===== config.mk =====
export PLATFORM = asap7
export DESIGN_NAME = program_loader
export DESIGN_NICKNAME = d
export VERILOG_FILES = /design/src/rtl/loader_pkg.sv /design/src/rtl/loader_chk.sv /design/src/rtl/program_loader.sv
export SDC_FILE = /design/constraint.sdc
export NUM_CORES = 1
export LEC_CHECK = 0
export BUFFER_PORTS_ARGS = -buffer_cell BUFx2_ASAP7_75t_R
export CAP_MARGIN = 20
export CORE_ASPECT_RATIO = 1.2
export CORE_MARGIN = 1.5
export CORE_UTILIZATION = 50
export CORNER = BC
export DETAILED_ROUTE_END_ITERATION = 10
export HOLD_SLACK_MARGIN = 10.0
export PLACE_DENSITY = 0.72
export SYNTH_ARGS = -nofsm -noshare
export SYNTH_HDL_FRONTEND = slang
export SYNTH_SLANG_ARGS = --single-unit

===== constraint.sdc =====
# times in ps, capacitances in fF
create_clock -name clock -period 580 [get_ports clock]
set_input_delay 116 -clock clock [delete_from_list [all_inputs] [get_ports clock]]
set_output_delay 116 -clock clock [all_outputs]
set_load 5 [all_outputs]

===== src/rtl/loader_pkg.sv =====
// Shared command codes, frame length and FSM state encoding for the program loader.
package loader_pkg;

  localparam logic [7:0] CMD_INS   = 8'h01;
  localparam logic [7:0] CMD_REG   = 8'h02;
  localparam logic [7:0] CMD_END   = 8'hFF;
  localparam int         FRAME_LEN = 6;

  typedef enum logic [2:0] {
    S_CMD    = 3'd0,
    S_AH     = 3'd1,
    S_AL     = 3'd2,
    S_DH     = 3'd3,
    S_DL     = 3'd4,
    S_CHK    = 3'd5,
    S_COMMIT = 3'd6,
    S_DONE   = 3'd7
  } state_t;

endpackage


===== src/rtl/loader_chk.sv =====
// Running XOR over the first five frame bytes; match compares the incoming CHK byte.
module loader_chk (
  input  logic       clock,
  input  logic       clear,
  input  logic       start,
  input  logic       accum,
  input  logic [7:0] byte_in,
  output logic       match
);

  logic [7:0] acc;

  always_ff @(posedge clock or negedge clear) begin
    if (!clear) begin
      acc <= '0;
    end else if (start) begin
      acc <= byte_in;
    end else if (accum) begin
      acc <= acc ^ byte_in;
    end
  end

  assign match = (byte_in == acc);

endmodule


===== src/rtl/program_loader.sv =====
// Framed byte-stream loader: state | meaning -- S_CMD..S_CHK | collecting frame bytes,
// S_COMMIT | one-cycle write strobe, S_DONE | core released until clear.
module program_loader
  import loader_pkg::*;
#(
  parameter int IMEM_BYTES = 64,
  parameter int NREGS      = 16
) (
  input  logic        clock,
  input  logic        clear,
  input  logic [7:0]  byte_in,
  input  logic        byte_valid,
  output logic        byte_ready,
  output logic [15:0] ins_load,
  output logic [15:0] l_addr,
  output logic        load,
  output logic [15:0] reg_load,
  output logic [3:0]  reg_addr,
  output logic        loadreg,
  output logic        run,
  output logic        error,
  output logic [7:0]  words_done
);

  state_t      state, state_nx;
  logic [7:0]  cmd_q, ahi_q, alo_q, dhi_q, dlo_q;
  logic [15:0] addr_w;
  logic        ready_int;
  logic        chk_start, chk_accum, chk_match, chk_xfer;
  logic        addr_ok, frame_ok;

  assign addr_w    = {ahi_q, alo_q};
  assign chk_start = (state == S_CMD) && byte_valid;
  assign chk_accum = byte_valid && (state inside {S_AH, S_AL, S_DH, S_DL});
  assign chk_xfer  = (state == S_CHK) && byte_valid;

  loader_chk u_chk (
    .clock   (clock),
    .clear   (clear),
    .start   (chk_start),
    .accum   (chk_accum),
    .byte_in (byte_in),
    .match   (chk_match)
  );

  // A register index below NREGS implies a zero A_HI and A_LO[7:4].
  always_comb begin
    addr_ok = 1'b0;
    case (cmd_q)
      CMD_INS: addr_ok = !alo_q[0] && (addr_w <= 16'(IMEM_BYTES - 2));
      CMD_REG: addr_ok = (addr_w <= 16'(NREGS - 1));
      CMD_END: addr_ok = 1'b1;
      default: addr_ok = 1'b0;
    endcase
  end

  assign frame_ok = chk_match && addr_ok;

  always_ff @(posedge clock or negedge clear) begin
    if (!clear) begin
      state <= S_CMD;
    end else begin
      state <= state_nx;
    end
  end

  always_comb begin
    state_nx  = state;
    ready_int = 1'b0;
    load      = 1'b0;
    loadreg   = 1'b0;
    run       = 1'b0;
    case (state)
      S_CMD: begin ready_int = 1'b1; if (byte_valid) state_nx = S_AH; end
      S_AH:  begin ready_int = 1'b1; if (byte_valid) state_nx = S_AL; end
      S_AL:  begin ready_int = 1'b1; if (byte_valid) state_nx = S_DH; end
      S_DH:  begin ready_int = 1'b1; if (byte_valid) state_nx = S_DL; end
      S_DL:  begin ready_int = 1'b1; if (byte_valid) state_nx = S_CHK; end
      S_CHK: begin
        ready_int = 1'b1;
        if (byte_valid) state_nx = frame_ok ? S_COMMIT : S_CMD;
      end
      S_COMMIT: begin
        load     = (cmd_q == CMD_INS);
        loadreg  = (cmd_q == CMD_REG);
        state_nx = (cmd_q == CMD_END) ? S_DONE : S_CMD;
      end
      S_DONE:  run = 1'b1;
      default: state_nx = S_CMD;
    endcase
  end

  assign byte_ready = ready_int & clear;

  always_ff @(posedge clock or negedge clear) begin
    if (!clear) begin
      cmd_q      <= '0;
      ahi_q      <= '0;
      alo_q      <= '0;
      dhi_q      <= '0;
      dlo_q      <= '0;
      l_addr     <= '0;
      ins_load   <= '0;
      reg_addr   <= '0;
      reg_load   <= '0;
      error      <= 1'b0;
      words_done <= '0;
    end else begin
      if (byte_valid) begin
        case (state)
          S_CMD:   cmd_q <= byte_in;
          S_AH:    ahi_q <= byte_in;
          S_AL:    alo_q <= byte_in;
          S_DH:    dhi_q <= byte_in;
          S_DL:    dlo_q <= byte_in;
          default: ;
        endcase
      end
      // Targets are loaded ahead of the strobe so they are stable across the write edge.
      if (chk_xfer) begin
        if (!frame_ok) begin
          error <= 1'b1;
        end else if (cmd_q == CMD_INS) begin
          l_addr   <= addr_w;
          ins_load <= {dhi_q, dlo_q};
          if (words_done != 8'hFF) words_done <= words_done + 8'd1;
        end else if (cmd_q == CMD_REG) begin
          reg_addr <= alo_q[3:0];
          reg_load <= {dhi_q, dlo_q};
        end
      end
    end
  end

endmodule


==> qor.yml, run 1 <==
power_and_ir_drop:
  finalPower_mw: 0.879
  ir_worst_vdd_mv: 2.60
  power_density_nw_per_um2: 9720
  leakagePower_nw: 46.9
grt:
  grt_pass1_wl_um: 2470
  grtUsageTotal: 0.0790
  grt_pass1_vias: 4728
  overflow: 0
  grt_start_max_net_pins: 79
cts:
  tritoncts: "done"
  numCtsBuffers: 9
  ctsResizeCount: 0
  clockRootBuffer: "BUFx4"
  hold_buffers: 0
  insertion_delay_ps: 52
  post-cts-setup-buffer-count: 0
  path_clk_slew_ps: 24
  clock-sinks: 112
  htree_levels: 3
  clk_path_buf_depth: 2
setup_path:
  critPathRequiredTime_ps: 464
  crit-reg2reg-launch: "state[0]"
  r2r_slack_ps: 271
  cp-start-kind: "primary input"
  path_class: "primary input to output pin"
  cp-endpoint: "byte_ready"
  crit_fanout: 36
  path_cells: "BUFx2 -> OA21x2 -> BUFx2"
  reg2reg_to: "ins_load[2]"
  worstSetupStartpoint: "clear"
  r2r.worst_path.cells: 7
  crit_arrival_ps: 229
  max_stage_delay_ps: 50
  critPathCaptureType: "output pin"
  cp_slowest_cell: "BUFx2"
  timing.critical_path.mode_cell: "BUFx2"
timing:
  finalHoldViolations: 0
  worstMarginPinSlew_ps: 172
  clock_skew_ps: 5.19
  fin_crit_ps: 345
  setup_slack_ps: 235
  clock.fmax_mhz: 2900
  final.setup.tns_ps: 0
  setup_violations: 0
  whs_ps: 40.7
  rsz0062_at_grt: "no"
  finalCritPeriodShare: 0.595
  slew_violations: 0
  slew_headroom: 0.462
synth:
  synthFlopType: "DFFASRHQNx1"
  synth.cell_area_um2: 78.5
  synth_top_area_frac: 0.541
  synth.distinct_cells: 28
  ys_ff_latch: 112
  synth_area_leaders: "DFFASRHQNx1 54%, NOR2x1 6.9%, AO21x1 6.1%"
  yosysTopAreaCell: "DFFASRHQNx1"
  synth_cells: 521
  async_reset_ff_frac: 1.00
  synth_warnings: 1
  synth_area_per_cell_um2: 0.151
  yosysSeqAreaShare: 0.541
floorplan:
  die_area_um2: 242
  die_w_um: 14.4
  chipHeight_um: 16.7
  initial_core_util: 0.511
  core_region_area_um2: 154
  pin_count: 76
  std_cell_rows: 50
layout:
  final_util: 0.588
  fin_cells: 789
  areaGrowthSynthToFinish_pct: 15.2
  drive_gt1_frac: 0.248
  layout.nets: 695
  layout_common_cells: "112 x DFFASRHQNx1, 112 x TIEHIx1, 75 x BUFx2"
  final_area_um2: 90.5
  n_antenna_cell: 0
  fillers: 815
drt:
  drc: 0
  routed_wl_um: 1540
  drtAntennaViolNets: 0
  vias_per_cell: 6.51
  wire_per_inst_um: 1.96
  drt_iter0_drc: 132
  vias: 5139
  dr.pass1.iters: 4
place:
  dp.cells: 773
  io_buffers: 75
  place_ws_ps: 199
  placed_area_um2: 88.7
  gp_congestion: 0.527
  dpl.hpwl_um: 1130
min_path:
  min_path_type: "register to register"
job:
  drv_cap: 0
outcome:
  outcome: "finished clean"
==> registers in the layout, summed over array words and instances (netlist names) <==
register / count
u_chk.acc: 8
reg_addr: 4
cmd_q: 8
dhi_q: 8
l_addr: 16
state: 3
ahi_q: 8
words_done: 8
ins_load: 16
error: 1
reg_load: 16
dlo_q: 8
alo_q: 8
==> cells by family after synthesis <==
logic type / count (synthesis) / share of synthesized area
XOR/XNOR: 13 / 0.0278
other: 1 / 0.000557
buffers and inverters: 107 / 0.0821
AO/OA/AOI/OAI: 123 / 0.157
AND/OR/NAND/NOR: 165 / 0.192
flip-flops: 112 / 0.541
==> cell usage after synthesis (2+ instances only) <==
cell type	n
AND2x2	27
AND3x1	5
AND4x1	15
AND5x1	2
AO21x1	55
AOI21x1	23
BUFx2	23
BUFx3	3
BUFx4f	2
BUFx6f	8
DFFASRHQNx1	112
INVx1	71
NAND2x1	33
NOR2x1	62
OA211x2	2
OA21x2	40
OR3x1	7
OR4x1	8
OR5x1	4
XNOR2x1	7
XNOR2x2	5
==> how the worst min path moves through the flow <==
stage / start / endpoint / slack [ps] / cells past startpoint
6_report: l_addr[8] / l_addr[8] / 41 / 1
5_1_grt: l_addr[12] / l_addr[12] / 43 / 1
4_1_cts: l_addr[10] / l_addr[10] / 41 / 1
3_5_place_dp: l_addr[10] / l_addr[10] / 41 / 1
3_3_place_gp: l_addr[14] / l_addr[14] / 41 / 1
2_1_floorplan: l_addr[15] / l_addr[15] / 39 / 1
==> critical path: cells and delay by family <==
family	cells	cell delay (ps)
AOI/OAI and AO/OA	1	28
buffers and inverters	2	70
==> power breakdown <==
part	total (mW)	internal, mW	switching (mW)
Clock	0.164	0.0633	0.101
Sequential	0.445	0.347	0.0975
Combinational	0.270	0.142	0.128
Total	0.879	0.553	0.326
==> layout make-up <==
type | count | area, µm² | share of cell area
clock buffers | 11 | 1.33 | 0.0147
multi-input cells | 301 | 29.6 | 0.327
inverters | 71 | 3.11 | 0.0343
repair buffers | 77 | 5.70 | 0.0630
flip-flops and latches | 112 | 42.5 | 0.469
well taps | 100 | 2.92 | 0.0322
tie cells | 112 | 4.90 | 0.0542
clock inverters | 5 | 0.467 | 0.00516
==> per-layer routing <==
layer	GRT usage	vias to the layer above	wire length (µm)	share of wire
M3	0.165	311	799	0.52
M2	0.180	2910	567	0.37
M7	0	-	0	0
M1	-	1867	-	-
M4	0.0173	51	136	0.088
M5	0.0239	0	42	0.027
M6	0	0	0	0
(Power assumes the default switching activity.)
==> run 2: changes to the inputs <==
--- a/config.mk
+++ b/config.mk
@@ -5,6 +5,7 @@
 export SDC_FILE = /design/constraint.sdc
 export NUM_CORES = 1
 export LEC_CHECK = 0
+export ABC_AREA = 1
 export BUFFER_PORTS_ARGS = -buffer_cell BUFx2_ASAP7_75t_R
 export CAP_MARGIN = 20
 export CORE_ASPECT_RATIO = 1.2
==> constraint.sdc (replaced) <==
# times in ps, capacitances in fF
create_clock -name clock -period 339 [get_ports clock]
set_input_delay 67.8 -clock clock [delete_from_list [all_inputs] [get_ports clock]]
set_output_delay 67.8 -clock clock [all_outputs]
set_load 5 [all_outputs]
==> run 2 against run 1 <==
Effect of this change:
- wire length decreased by 4.6%
- sequential power rose by 56%
- worst setup slack worse by 190 ps
- synthesized area up 4.0%
- core utilization up 0.66 points
- non-clock buffer count rose by 6
- global-route usage decreased by 0.38 points
- sequential cell count unchanged
- critical endpoint is now loadreg
- die area is 3.2% higher
- largest cell class unchanged
- largest power group unchanged
==> qor.yml, run 2 <==
grt:
  grt_pass1_vias: 4760  # was 4728
  overflow: 0  # unchanged
  grt_pass1_wl_um: 2390  # was 2470 µm
  grtUsageTotal: 0.0753  # was 0.0790
  grt_start_max_net_pins: 112  # was 79
outcome:
  outcome: "finished clean"  # unchanged
drt:
  wl_m3_um: 758  # was 799 µm
  wl_m2_um: 562  # was 567 µm
  wire_per_inst_um: 1.77  # was 1.96 µm
  drtAntennaViolNets: 0  # unchanged
  drt_iter0_drc: 80  # was 132
  m4_length_um: 109  # was 136 µm
  routed_wl_um: 1470  # was 1540 µm
  vias: 5052  # was 5139
  dr.pass1.iters: 4  # unchanged
  drc: 0  # unchanged
  vias_per_cell: 6.06  # was 6.51
setup_path:
  path_class: "register to output pin"  # was primary input to output pin
  crit_arrival_ps: 225  # was 229 ps
  critPathRequiredTime_ps: 271  # was 464 ps
  crit_fanout: 21  # was 36
  critPathCaptureType: "output pin"  # unchanged
  cp-start-kind: "register"  # was primary input
timing:
  setup_violations: 0  # unchanged
  finalCritPeriodShare: 0.864
  rsz0062_at_grt: "no"  # unchanged
  clock_skew_ps: 3.92  # was 5.19 ps
  worstMarginPinSlew_ps: 246  # was 172 ps
  slew_violations: 0  # unchanged
  final.setup.tns_ps: 0  # unchanged
  clock.fmax_mhz: 3420
  fin_crit_ps: 293
  finalHoldViolations: 0  # unchanged
  slew_headroom: 0.230  # was 0.462
place:
  dpl.hpwl_um: 1120  # was 1130 µm
  dp.cells: 817  # was 773
  gp_congestion: 0.529  # was 0.527
  io_buffers: 75  # unchanged
  placed_area_um2: 93.5  # was 88.7 µm²
cts:
  clockRootBuffer: "BUFx4"  # unchanged
  numCtsBuffers: 9  # unchanged
  path_clk_slew_ps: 22  # was 24 ps
  htree_levels: 3  # unchanged
  clk_path_buf_depth: 2  # unchanged
  clock-sinks: 112  # unchanged
  ctsResizeCount: 0  # unchanged
  tritoncts: "done"  # unchanged
  insertion_delay_ps: 51  # was 52 ps
  post-cts-setup-buffer-count: 0  # unchanged
job:
  drv_cap: 0  # unchanged
synth:
  async_reset_ff_frac: 1.00  # unchanged
  synthFlopType: "DFFASRHQNx1"  # unchanged
  synth_top_area_frac: 0.520  # was 0.541
  ys_ff_latch: 112  # unchanged
  synth_area_leaders: "DFFASRHQNx1 52%, OAI21x1 9.4%, NAND2x1 6.9%"  # was DFFASRHQNx1 54%, NOR2x1 6.9%, AO21x1 6.1%
  yosys-top-cells-count: "112 x DFFASRHQNx1, 91 x INVx1, 66 x OAI21x1"  # was 112 x DFFASRHQNx1, 71 x INVx1, 62 x NOR2x1
  synth_warnings: 1  # unchanged
  synth_cells: 545  # was 521
  yosysMostFrequentCell: "DFFASRHQNx1"  # unchanged
  synth.cell_area_um2: 81.6  # was 78.5 µm²
  yosysTopAreaCell: "DFFASRHQNx1"  # unchanged
  yosysSeqAreaShare: 0.520  # was 0.541
  synth_area_per_cell_um2: 0.150  # was 0.151 µm²
  synth.distinct_cells: 25  # was 28
layout:
  fillers: 827  # was 815
  final_area_um2: 95.1  # was 90.5 µm²
  seq_area_um2: 42.5  # unchanged
  multiInputGateArea_um2: 32.7  # was 29.6 µm²
  final_util: 0.595  # was 0.588
  drive_gt1_frac: 0.219  # was 0.248
  areaGrowthSynthToFinish_pct: 16.4  # was 15.2%
  fin_cells: 833  # was 789
  reg.largest.list: "ins_load: 16 flops, l_addr: 16 flops, reg_load: 16 flops"  # unchanged
  n_antenna_cell: 0  # unchanged
  layout_common_cells: "112 x DFFASRHQNx1, 112 x TIEHIx1, 91 x INVx1"  # was 112 x DFFASRHQNx1, 112 x TIEHIx1, 75 x BUFx2
  layout.nets: 738  # was 695
floorplan:
  die_area_um2: 249  # was 242 µm²
  chipHeight_um: 17.0  # was 16.7 µm
  initial_core_util: 0.511  # about the same
  std_cell_rows: 51  # was 50
  pin_count: 76  # unchanged
  die_w_um: 14.7  # was 14.4 µm
  core_region_area_um2: 160  # was 154 µm²
power_and_ir_drop:
  finalPower_mw: 1.43  # was 0.879 mW
  power_density_nw_per_um2: 15000  # was 9720 nW/µm²
  ir_worst_vdd_mv: 3.51  # was 2.60 mV
  leakagePower_nw: 46.7  # was 46.9 nW
min_path:
  min_path_type: "primary input to async pin"  # was register to register
## run 2: timing repair
action                                  4_1_cts  5_1_grt
endpoints found under the hold margin         1        0
hold buffers                                  1        0
endpoints found under the setup margin        0        0
## run 2: kinds of logic after synthesis
| family | after synthesis | share of synthesized area |
|---|---|---|
| and+or+nand+nor | 164 | 0.193 |
| AOI/OAI and AO/OA | 135 | 0.174 |
| buffers and inverters | 117 | 0.0809 |
| DFF | 112 | 0.520 |
| xor gates and xnor gates | 16 | 0.0314 |
| other | 1 | 0.000536 |
## run 2: final timing paths
check                           start            to  slack (ps)  cells after the start
setup / recovery             cmd_q[4]       loadreg          46                      6
hold / removal                  clear     l_addr[1]          21                      2
setup reg to reg             state[1]   reg_addr[1]          72                      7
hold reg to reg                 error         error          38                      1
max in group asynchronous       clear  reg_load[15]         203                      3
min in group clock         byte_in[3]      ahi_q[3]          37                      2
## run 2: layout make-up
cell class              count  share of cell area
clock buffers              13              0.0138
well taps                 102              0.0313
flip-flops and latches    112               0.447
repair buffers             83              0.0672
clock inverters             2             0.00184
tie cells                 112              0.0515
inverters                  94              0.0440
multi-input cells         315               0.344
## run 2: power breakdown
part           total [mW]  internal, mW  switching (mW)
clock               0.248        0.0924           0.155
sequential          0.693         0.552           0.141
combinational       0.489         0.240           0.249
## run 2: per-layer routing
metal / vias to the layer above / track usage / part of all wire
M5: 0 / 0.0221 / 0.029
M6: 0 / 0 / 0
M1: 1927 / - / -
M7: - / 0 / 0
M3: 250 / 0.158 / 0.51
M4: 52 / 0.0184 / 0.074
M2: 2823 / 0.169 / 0.38
## run 2: worst max-delay path, stage by stage (launching register included)
cell         delay, ps
DFFASRHQNx1         52
NAND2x1             16
NOR2x1              17
NAND2x1             15
BUFx3               38
NOR2x1              13
BUFx2               22
## run 2: through the flow
stage	setup slack [ps]	hold slack, ps
2_1_floorplan	115	35.9
3_3_place_gp	60.0	37.5
3_5_place_dp	57.6	38.3
4_1_cts	41.1	19.4
5_1_grt	34.4	17.1
6_report	46.2	20.7
==> run 3: changes to the inputs <==
--- a/config.mk
+++ b/config.mk
@@ -17,4 +17,6 @@
 export PLACE_DENSITY = 0.72
 export SYNTH_ARGS = -nofsm -noshare
 export SYNTH_HDL_FRONTEND = slang
+export SYNTH_HIERARCHICAL = 1
+export SYNTH_MINIMUM_KEEP_SIZE = 0
 export SYNTH_SLANG_ARGS = --single-unit
==> run 3 against run 2 <==
Effect of this change:
- non-clock buffer count grew 2
- worst setup slack improved by 9.9 ps
- clock-buffer cell count down 3
- sequential cell count stayed put
- synthesized cell count shrank 3.5%
- largest cell class unchanged
- register-to-register slack improved by 9 ps
- first-iteration DRC count is 63% higher
- largest power group unchanged
- synthesized area rose by 0.25%
- die area is 0.20% higher
- sequential power is 2% higher
- power rose by 5.4%
- sequential share of layout area fell by 0.24 points
==> qor.yml, run 3 <==
timing:
  final.setup.tns_ps: 0  # unchanged
  rsz0062_at_grt: "no"  # unchanged
  slew_violations: 0  # unchanged
  finalCritPeriodShare: 0.834  # was 0.864
  whs_ps: 37.0  # was 20.7 ps
  clock_skew_ps: 3.93  # was 3.92 ps
  worstMarginPinSlew_ps: 160  # was 246 ps
  setup_slack_ps: 56.2  # was 46.2 ps
  clock.fmax_mhz: 3540  # was 3420 MHz
  setup_violations: 0  # unchanged
  finalHoldViolations: 0  # unchanged
  fin_crit_ps: 283  # was 293 ps
  slew_headroom: 0.502  # was 0.230
synth:
  synthXorXnorAreaFrac: 0.0474  # was 0.0314
  synthAdderAreaFrac: 0  # unchanged
  yosysTopAreaCell: "DFFASRHQNx1"  # unchanged
  synth_compound_area_frac: 0.171  # was 0.174
  synth.distinct_cells: 27  # was 25
  yosysSeqAreaShare: 0.519  # was 0.520
  yosysMostFrequentCell: "DFFASRHQNx1"  # unchanged
  yosys-top-cells-count: "112 x DFFASRHQNx1, 72 x INVx1, 68 x NAND2x1"  # was 112 x DFFASRHQNx1, 91 x INVx1, 66 x OAI21x1
  synth_warnings: 33  # was 1
  ys_ff_latch: 112  # unchanged
  synth_top_area_frac: 0.519  # was 0.520
  async_reset_ff_frac: 1.00  # unchanged
  synth_area_leaders: "DFFASRHQNx1 52%, OAI21x1 9.1%, NAND2x1 7.3%"  # was DFFASRHQNx1 52%, OAI21x1 9.4%, NAND2x1 6.9%
  yosys.area_share.simple: 0.190  # was 0.193
  synthFlopType: "DFFASRHQNx1"  # unchanged
  synth_comb_area_leader: "simple AND/OR/NAND/NOR gates"  # unchanged
  synth_area_per_cell_um2: 0.156  # was 0.150 µm²
  synth_cells: 526  # was 545
  synth.cell_area_um2: 81.9  # was 81.6 µm²
place:
  dpl.hpwl_um: 1100  # was 1120 µm
  io_buffers: 75  # unchanged
  place_ws_ps: 55.6  # was 57.6 ps
  gp_congestion: 0.556  # was 0.529
  placed_area_um2: 93.6  # was 93.5 µm²
drt:
  wire_per_inst_um: 1.83  # was 1.77 µm
  vias_per_cell: 6.18  # was 6.06
  drc: 0  # unchanged
  routed_wl_um: 1490  # was 1470 µm
  dr.pass1.iters: 2  # was 4
  drtAntennaViolNets: 0  # unchanged
  vias: 5033  # was 5052
  drt_iter0_drc: 130  # was 80
grt:
  grt_pass1_vias: 4719  # was 4760
  grt_pass1_wl_um: 2380  # was 2390 µm
  grt_busiest_layer: "M2"  # unchanged
  grtUsageTotal: 0.0747  # was 0.0753
  use_m4: 0.0199  # was 0.0184
  overflow: 0  # unchanged
  use_m2: 0.174  # was 0.169
  grt_start_max_net_pins: 57  # was 112
  m3_usage: 0.152  # was 0.158
power_and_ir_drop:
  seqPwrFrac: 0.468  # was 0.485
  leakagePower_nw: 48.2  # was 46.7 nW
  p_switching_mw: 0.572  # was 0.545 mW
  combPwrFrac: 0.349  # was 0.342
  clockPowerShare: 0.183  # was 0.173
  p_sw_frac: 0.380  # was 0.381
  p_int_mw: 0.934  # was 0.885 mW
  power_density_nw_per_um2: 15800  # was 15000 nW/µm²
  ir_worst_vdd_mv: 4.80  # was 3.51 mV
setup_path:
  crit-reg2reg-launch: "cmd_q[4]"  # was state[1]
  critPathRequiredTime_ps: 271  # about the same
  max_stage_delay_ps: 55  # was 52 ps
  cp-start-kind: "register"  # unchanged
  critPathCaptureType: "output pin"  # unchanged
  r2r.worst_path.cells: 10  # was 7
  r2r_slack_ps: 82  # was 72 ps
  worstSetupStartpoint: "cmd_q[1]"  # was cmd_q[4]
  timing.critical_path.mode_cell: "NOR2x1"
  path_cells: "INVx2 -> NOR2x1 -> NAND2x1 -> NOR2x1 -> AND2x2 -> BUFx2"  # was NAND2x1 -> NOR2x1 -> NAND2x1 -> BUFx3 -> NOR2x1 -> BUFx2
  path_class: "register to output pin"  # unchanged
  cp_slowest_cell: "DFFASRHQNx1"  # unchanged
  reg2reg_to: "words_done[3]"  # was reg_addr[1]
  cp.buffers_inverters: 2  # unchanged
  path_delay_family: "simple AND/OR/NAND/NOR gates"  # unchanged
  crit_fanout: 4  # was 21
  crit_arrival_ps: 215  # was 225 ps
cts:
  clk_path_buf_depth: 2  # unchanged
  numCtsBuffers: 9  # unchanged
  htree_levels: 3  # unchanged
  path_clk_slew_ps: 25  # was 22 ps
  clock-sinks: 112  # unchanged
  hold_buffers: 0  # was 1
  post-cts-setup-buffer-count: 0  # unchanged
  insertion_delay_ps: 51  # about the same
  ctsResizeCount: 0  # unchanged
  clockRootBuffer: "BUFx4"  # unchanged
  tritoncts: "done"  # unchanged
outcome:
  outcome: "finished clean"  # unchanged
job:
  drv_cap: 0  # unchanged
min_path:
  hold_path_depth: 2
  min_path_type: "primary input to register"  # was primary input to async pin
  min_to: "ahi_q[5]"
  hp-start: "byte_in[5]"
layout:
  multiInputGateArea_um2: 33.6  # was 32.7 µm²
  drive_gt1_frac: 0.257  # was 0.219
  areaGrowthSynthToFinish_pct: 16.8  # was 16.4%
  reg.largest.list: "ins_load: 16 flops, l_addr: 16 flops, reg_load: 16 flops"  # unchanged
  final_util: 0.595  # about the same
  final_area_um2: 95.6  # was 95.1 µm²
  seq_area_um2: 42.5  # unchanged
  n_antenna_cell: 0  # unchanged
  layout_common_cells: "112 x DFFASRHQNx1, 112 x TIEHIx1, 75 x BUFx2"  # was 112 x DFFASRHQNx1, 112 x TIEHIx1, 91 x INVx1
  layout.nets: 719  # was 738
  fillers: 878  # was 827
floorplan:
  die_w_um: 14.7  # about the same
  core_region_area_um2: 161  # was 160 µm²
  initial_core_util: 0.510  # was 0.511
  chipHeight_um: 17.0  # about the same
  die_area_um2: 250  # was 249 µm²
  std_cell_rows: 51  # unchanged
  pin_count: 76  # unchanged
run 3: cell types whose count changed in the layout (fill, tap and decap cells not counted), sizes merged, moves of 5 or more:
cell,change
AO21,-25
OA21,+16
XNOR2,+8
NAND2,+5
AND2,-5
INV,-16
run 3: layer usage:
layer  up-vias  routed length, µm
M3         265                757
M2        2824                566
M6           0                  0
M1        1879                  -
M7           -                  0
M4          65                120
M5           0                 44
run 3: area by class of cell:
cell class / count / share of cell area
Clock buffer: 10 / 0.0121
Clock inverter: 6 / 0.00854
Timing Repair Buffer: 85 / 0.0664
Sequential cell: 112 / 0.444
Inverter: 75 / 0.0351
Tap cell: 102 / 0.0311
Multi-Input combinational cell: 313 / 0.351
Tie cell: 112 / 0.0513
run 3: power by group through the flow:
stage	Sequential (mW)	Combinational (mW)	Clock (mW)
after floorplan	0.688	0.494	0
after global placement	0.717	0.520	0
after CTS	0.705	0.527	0.281
after detailed placement	0.717	0.525	0
after global routing	0.714	0.551	0.294
final	0.704	0.526	0.276
run 3: worst register-to-register path: stages, from the launching register on:
cell and delay, ps:
DFFASRHQNx1 54, NAND2x1 19, NOR2x2 14, NAND2x1 13, NOR2x1 13, NAND2x1 14, AOI21x1 22, NAND3x2 16
BUFx3 35, NOR3x1 33, NOR2x1 12
run 3: cell families after synthesis:
group,after synthesis
xor+xnor,24
flops,112
compound gates,128
other cells,2
simple gates,161
buf+inv,99
run 3: how the worst max path moves through the flow:
stage                     slack [ps]            end  cells after the start
after floorplan                  102   u_chk/acc[0]                      7
final                             56           load                      6
after global routing              46           load                      6
after CTS                         54           load                      6
after global placement            58  words_done[3]                     11
after detailed placement          56  words_done[3]                     11
run 3: through the flow:
step	power, mW	cells
after global placement	1.24	799
after floorplan	1.18	636
after global routing	1.56	815
after detailed placement	1.24	799
final	1.51	815
after CTS	1.51	815
